==> src/rtl/inv_add_round_key_stage.sv <==
// AES-128 decryption AddRoundKey stage: local round-key file plus a round
// counter stepping 10 -> 0; each accepted state beat is XORed with key[round].
module inv_add_round_key_stage #(
  parameter int TEXT_WIDTH = 128,
  parameter int NUM_ROUNDS = 10,
  parameter int ROUND_W    = 4
) (
  input  logic                  clk_i,
  input  logic                  rst_i,
  input  logic                  key_we_i,
  input  logic [ROUND_W-1:0]    key_addr_i,
  input  logic [TEXT_WIDTH-1:0] key_data_i,
  input  logic                  start_i,
  input  logic                  valid_i,
  input  logic [TEXT_WIDTH-1:0] cyphertext_temp_i,
  output logic [TEXT_WIDTH-1:0] cyphertext_temp_o,
  output logic                  valid_o,
  output logic [ROUND_W-1:0]    round_o,
  output logic                  last_round_o,
  output logic                  busy_o,
  output logic                  done_o
);

  localparam logic [ROUND_W-1:0] LAST_ROUND = ROUND_W'(NUM_ROUNDS);

  typedef enum logic [1:0] {IDLE, RUN, DONE} state_t;

  state_t                state;
  logic [ROUND_W-1:0]    round;
  logic [TEXT_WIDTH-1:0] key_file [0:NUM_ROUNDS];

  // Keys are frozen while a block is in flight so every round sees one key set.
  always_ff @(posedge clk_i or posedge rst_i) begin
    if (rst_i) begin
      for (int i = 0; i <= NUM_ROUNDS; i++) key_file[i] <= '0;
    end else if (key_we_i && (key_addr_i <= LAST_ROUND) && (state != RUN)) begin
      key_file[key_addr_i] <= key_data_i;
    end
  end

  always_ff @(posedge clk_i or posedge rst_i) begin
    if (rst_i) begin
      state             <= IDLE;
      round             <= LAST_ROUND;
      cyphertext_temp_o <= '0;
      valid_o           <= 1'b0;
      round_o           <= '0;
      last_round_o      <= 1'b0;
      busy_o            <= 1'b0;
      done_o            <= 1'b0;
    end else begin
      valid_o      <= 1'b0;
      last_round_o <= 1'b0;
      done_o       <= 1'b0;
      case (state)
        IDLE: begin
          if (start_i) begin
            round  <= LAST_ROUND;
            state  <= RUN;
            busy_o <= 1'b1;
          end
        end
        RUN: begin
          if (valid_i) begin
            cyphertext_temp_o <= cyphertext_temp_i ^ key_file[round];
            round_o           <= round;
            valid_o           <= 1'b1;
            last_round_o      <= (round == '0);
            if (round == '0) begin
              state  <= DONE;
              busy_o <= 1'b0;
            end else begin
              round <= round - 1'b1;
            end
          end
        end
        DONE: begin
          done_o <= 1'b1;
          round  <= LAST_ROUND;
          state  <= IDLE;
        end
        default: begin
          state  <= IDLE;
          busy_o <= 1'b0;
        end
      endcase
    end
  end

endmodule
==> config.mk <==
export PLATFORM = asap7
export DESIGN_NAME = inv_add_round_key_stage
export DESIGN_NICKNAME = d
export VERILOG_FILES = /design/src/rtl/inv_add_round_key_stage.sv
export SDC_FILE = /design/constraint.sdc
export NUM_CORES = 2
export LEC_CHECK = 0
export ABC_AREA = 1
export BUFFER_PORTS_ARGS = -buffer_cell BUFx3_ASAP7_75t_R
export CAP_MARGIN = 40
export CELL_PAD_IN_SITES_DETAIL_PLACEMENT = 1
export CELL_PAD_IN_SITES_GLOBAL_PLACEMENT = 1
export CORE_MARGIN = 3
export CORE_UTILIZATION = 55
export CORNER = TC
export DETAILED_ROUTE_END_ITERATION = 7
export PLACE_DENSITY_LB_ADDON = 0.1
export SLEW_MARGIN = 20
export SYNTH_ARGS = -nofsm -noshare
export SYNTH_HDL_FRONTEND = slang
export SYNTH_SLANG_ARGS = --single-unit
==> constraint.sdc <==
# times in ps, capacitances in fF
create_clock -name clk_i -period 18060 [get_ports clk_i]
set_clock_uncertainty 15 [all_clocks]
set_input_delay 1806 -clock clk_i [delete_from_list [all_inputs] [get_ports clk_i]]
set_output_delay 1806 -clock clk_i [all_outputs]
set_load 1 [all_outputs]
==> run summary <==
Routability-driven placement finished with a final weighted congestion of 0.560. The repair_antennas step left the layout with diodes totalling 0. Fill cells in the final layout number 15,500.

The final HPWL from detailed placement came out at 18,700 um. The run gives 77,700 as the via count of the first global-routing pass. The initial core utilization was 55.4%. By instance count, the leading cell after synthesis is DFFASRHQNx1_ASAP7_75t_R. Together, buffers and inverters on the worst path number 7.

The final reports fail on max-slew violations. The total die area is 2810 sq um. In this design, the stage delay of the slowest critical-path cell is 107 ps.

For the total clock buffers created by CTS, the log shows 86. The routed design could run at a clock period as short as 2292 ps. For the number of hold violations in the final report, the log shows 0. The endpoint identified for the worst register-to-register timing path is key_file[325]$_DFFE_PP0P_. Based on the critical path, the design can be clocked at up to 436 MHz.

The fraction of registers with async set or reset after synthesis is 100%, and the fraction of final layout cells with drive strength greater than 1 is 20.2%. Prior to clock tree synthesis, the placed netlist has a worst setup slack of 15,705 ps. The die is 53.0 um wide. The setup path with the least slack is of type in2async. The final route contains 83,000 vias.

By instance count, the cell type seen most on the critical path is BUFx3_ASAP7_75t_R. The total of endpoints with negative setup slack in the final report was 0. Across every metal layer, demand over resource in global routing totals 12.9%. Hold-critical path endpoint: cyphertext_temp_o[13]$_DFFE_PP0P_. The mapped netlist covers 1210 sq um.

For the worst-case setup margin in the final layout, the log shows 15,768 ps. Of the synthesized area, sequential elements account for 48.4%. TritonCTS built the clock tree.

Setup repair after global routing left no endpoint under its margin. For this design, the sink count on the clock tree is 1,550. For the worst-skew pair, the clock arrives at the later sink with an insertion delay of 103 ps.

Global routing finished with a remaining overflow of 0. In the routed design, unresolved DRC markers number 0. The H-tree was split into 3 levels. I/O pin total: 401. The worst register-to-register path begins at state[1]$_DFFE_PP0P_. The flow ran to the end, but the final reports show violations. Counting flops and latches in the post-synthesis netlist gives 1,550. For this block, the routed nets add up to 30,700 um of wire. At the worst endpoint, the arrival time is 2394 ps.

Compared with the post-synthesis result, the final layout area differs by 11.9%. The tools report the core footprint as 2190 sq um. The netlist uses 30 different library cells. Once the clock tree was built, the resizer swapped 0 gates to a different size. After floorplanning, the core was divided into 173 placement rows.

Once layout is complete, the utilization of the core stands at 61.9%. After clock tree synthesis, the flow added hold-fix buffers numbering 0. The die is 53.0 um tall.

The count of mapped cells out of synthesis came out at 8,398. The kind of cell with the highest combined delay along the critical path is buffers and inverters. The count of cells along the worst register-to-register path works out to 10. In this run the worst path has a maximum fanout of 118. The cell sitting at the root of the clock tree is a BUFx16f_ASAP7_75t_R. The biggest area contributor in the post-synthesis netlist is DFFASRHQNx1_ASAP7_75t_R. The worst-margin pin slew was 334 ps; the maximum resistive drop on vdd was 188 uV.

The clock transition time at the flip-flop clock pins of the worst setup and hold paths works out to 16 ps. Dividing total power by cell area gives a power density of 397 nW/um^2. The element type at the critical path start was an input pin.

Class of the most critical hold timing path: reg2reg. The average instance in the mapped netlist occupies 0.144 sq um. STA classifies the critical path endpoint as an asynchronous set/reset pin.

The final-layout setup total negative slack was 0 ps; the remaining max-slew budget at the tightest pin was -4.25%. The count of cells along the worst hold path was 2. The clock passes through at most 3 buffers. Buffers added to address setup during post-CTS repair amount to 0.

Summed over all cells, the static leakage comes to 939 nW. Walking the worst path, the cells encountered are BUFx3 -> INVx4 -> BUFx10 -> BUFx3 -> BUFx3 -> BUFx3 -> BUFx16f. Ranked by instance count, the synthesized netlist is headed by DFFASRHQNx1_ASAP7_75t_R (1,550), NAND2x1_ASAP7_75t_R (1,058), NOR2x1_ASAP7_75t_R (1,037). The number of nets still failing antenna checks after routing was 0. The run gives 0 as the max capacitance violation total.

The logs give 1 for the warning count from the yosys run and 1,928 for the number of DRC violations after detailed-routing iteration 0. Dividing the detail-routed wire length by the instance count gives 2.93 um. The number of nets in the finished design was 10,300. For the data required time at the worst endpoint, the log shows 18,162 ps.

For the first-pass GRT wire length, the log shows 46,000 um. The final period utilization was 12.7%. The synthesized design devotes to its leading area cell type 48.4% of total area. The startpoint identified for the worst hold timing path is cyphertext_temp_o[13]$_DFFE_PP0P_. Sorting the synthesized cells by area gives the leading types as DFFASRHQNx1_ASAP7_75t_R (48%), NAND2x1_ASAP7_75t_R (7.6%), NOR2x1_ASAP7_75t_R (7.5%). The most used flip-flop cell after synthesis is DFFASRHQNx1_ASAP7_75t_R. The maximum number of pins on one net before global-route repair is 132, and the count of input and output buffers is 400.

The count of pins over their slew limit is 25. Slowest library cell on the worst path: BUFx3_ASAP7_75t_R. The first detailed-routing pass ran for 4 iterations. The mean number of vias per cell works out to 7.91. For flop-to-flop paths, the worst setup slack is 17,378 ps.
## routing by layer
layer	global-route usage (%)	wire length, um	part of all wire (%)	up-vias
M7	0	0	0	-
M6	0	0	0	2
M5	2.58	923	3.0	6
M4	2.48	3550	12	470
M3	27.4	15500	50	5353
M2	30.3	10800	35	48600
M1	-	-	-	28600
## stage by stage
stage / cell area [sq um] / hold WS, ps / power, W / std cells
after floorplan: 1280 / 51.7 / 0.000412 / 9947
after global placement: 1290 / 53.0 / 0.000437 / 10300
after detailed placement: 1300 / 53.5 / 0.000445 / 10300
after CTS: 1350 / 53.4 / 0.000536 / 10500
after global routing: 1360 / 54.9 / 0.000557 / 10500
final: 1360 / 53.2 / 0.000539 / 10500
## cell usage in the layout, fill, tap and decap left out, drive strengths merged
master,synthesis,layout
TIEHI,1,1550
INV,861,882
NAND3,90,90
NOR2,1037,1037
AND2,80,80
AND3,9,9
BUF,619,714
OA21,880,880
OR3,168,168
AND4,1,1
AO21,888,888
AOI21,513,513
NAND2,1060,1060
XOR2,128,128
OAI21,395,395
DFFASRHQN,1550,1550
AOI22,118,118
## power breakdown
group | internal [W] | switching [W]
registers | 0.000168 | 0.0000304
logic | 0.000117 | 0.000132
clock network | 0.0000550 | 0.0000368
## cell type report
class / instances / area, sq um / share of cell area, %
Sequential cell: 1550 / 588 / 43.3
Multi-Input combinational cell: 5367 / 535 / 39.4
Timing Repair Buffer: 581 / 70.5 / 5.19
Tie cell: 1550 / 67.8 / 4.99
Clock buffer: 133 / 44.5 / 3.27
Inverter: 861 / 38.2 / 2.82
Tap cell: 433 / 12.6 / 0.930
Clock inverter: 21 / 1.71 / 0.126
## worst min-delay path: stages (launching register included)
cell and delay, ps:
DFFASRHQNx1_ASAP7_75t_R 56, AO21x1_ASAP7_75t_R 19, OAI21x1_ASAP7_75t_R 8
## kinds of logic (layout without fill, tap and decap cells)
family | after synthesis | in the layout | synth area share (%)
buffers and inverters | 1480 | 1596 | 7.49
flip-flops | 1550 | 1550 | 48.4
XOR/XNOR | 128 | 128 | 1.69
AND/OR/NAND/NOR | 2445 | 2445 | 18.2
AO/OA/AOI/OAI | 2794 | 2794 | 24.2
other | 1 | 1550 | 0.00361
## state kept, by name (all words and copies together) (netlist names)
| register | count |
|---|---|
| last_round_o | 1 |
| cyphertext_temp_o | 128 |
| busy_o | 1 |
| valid_o | 1 |
| round | 4 |
| done_o | 1 |
| round_o | 4 |
| key_file | 1408 |
| state | 2 |
## worst max path at each step
stage	start	endpoint	slack (ps)	cells past startpoint
CTS	key_we_i	key_file[298]$_DFFE_PP0P_	15820	9
floorplan	rst_i	round[1]$_DFFE_PP1P_	10371	1
global route	key_addr_i[1]	key_file[278]$_DFFE_PP0P_	15787	10
finish	rst_i	cyphertext_temp_o[90]$_DFFE_PP0P_	15768	7
global placement	key_we_i	key_file[298]$_DFFE_PP0P_	15711	9
detailed placement	key_we_i	key_file[298]$_DFFE_PP0P_	15705	9
No activity file was read; power rests on OpenSTA's default activity.
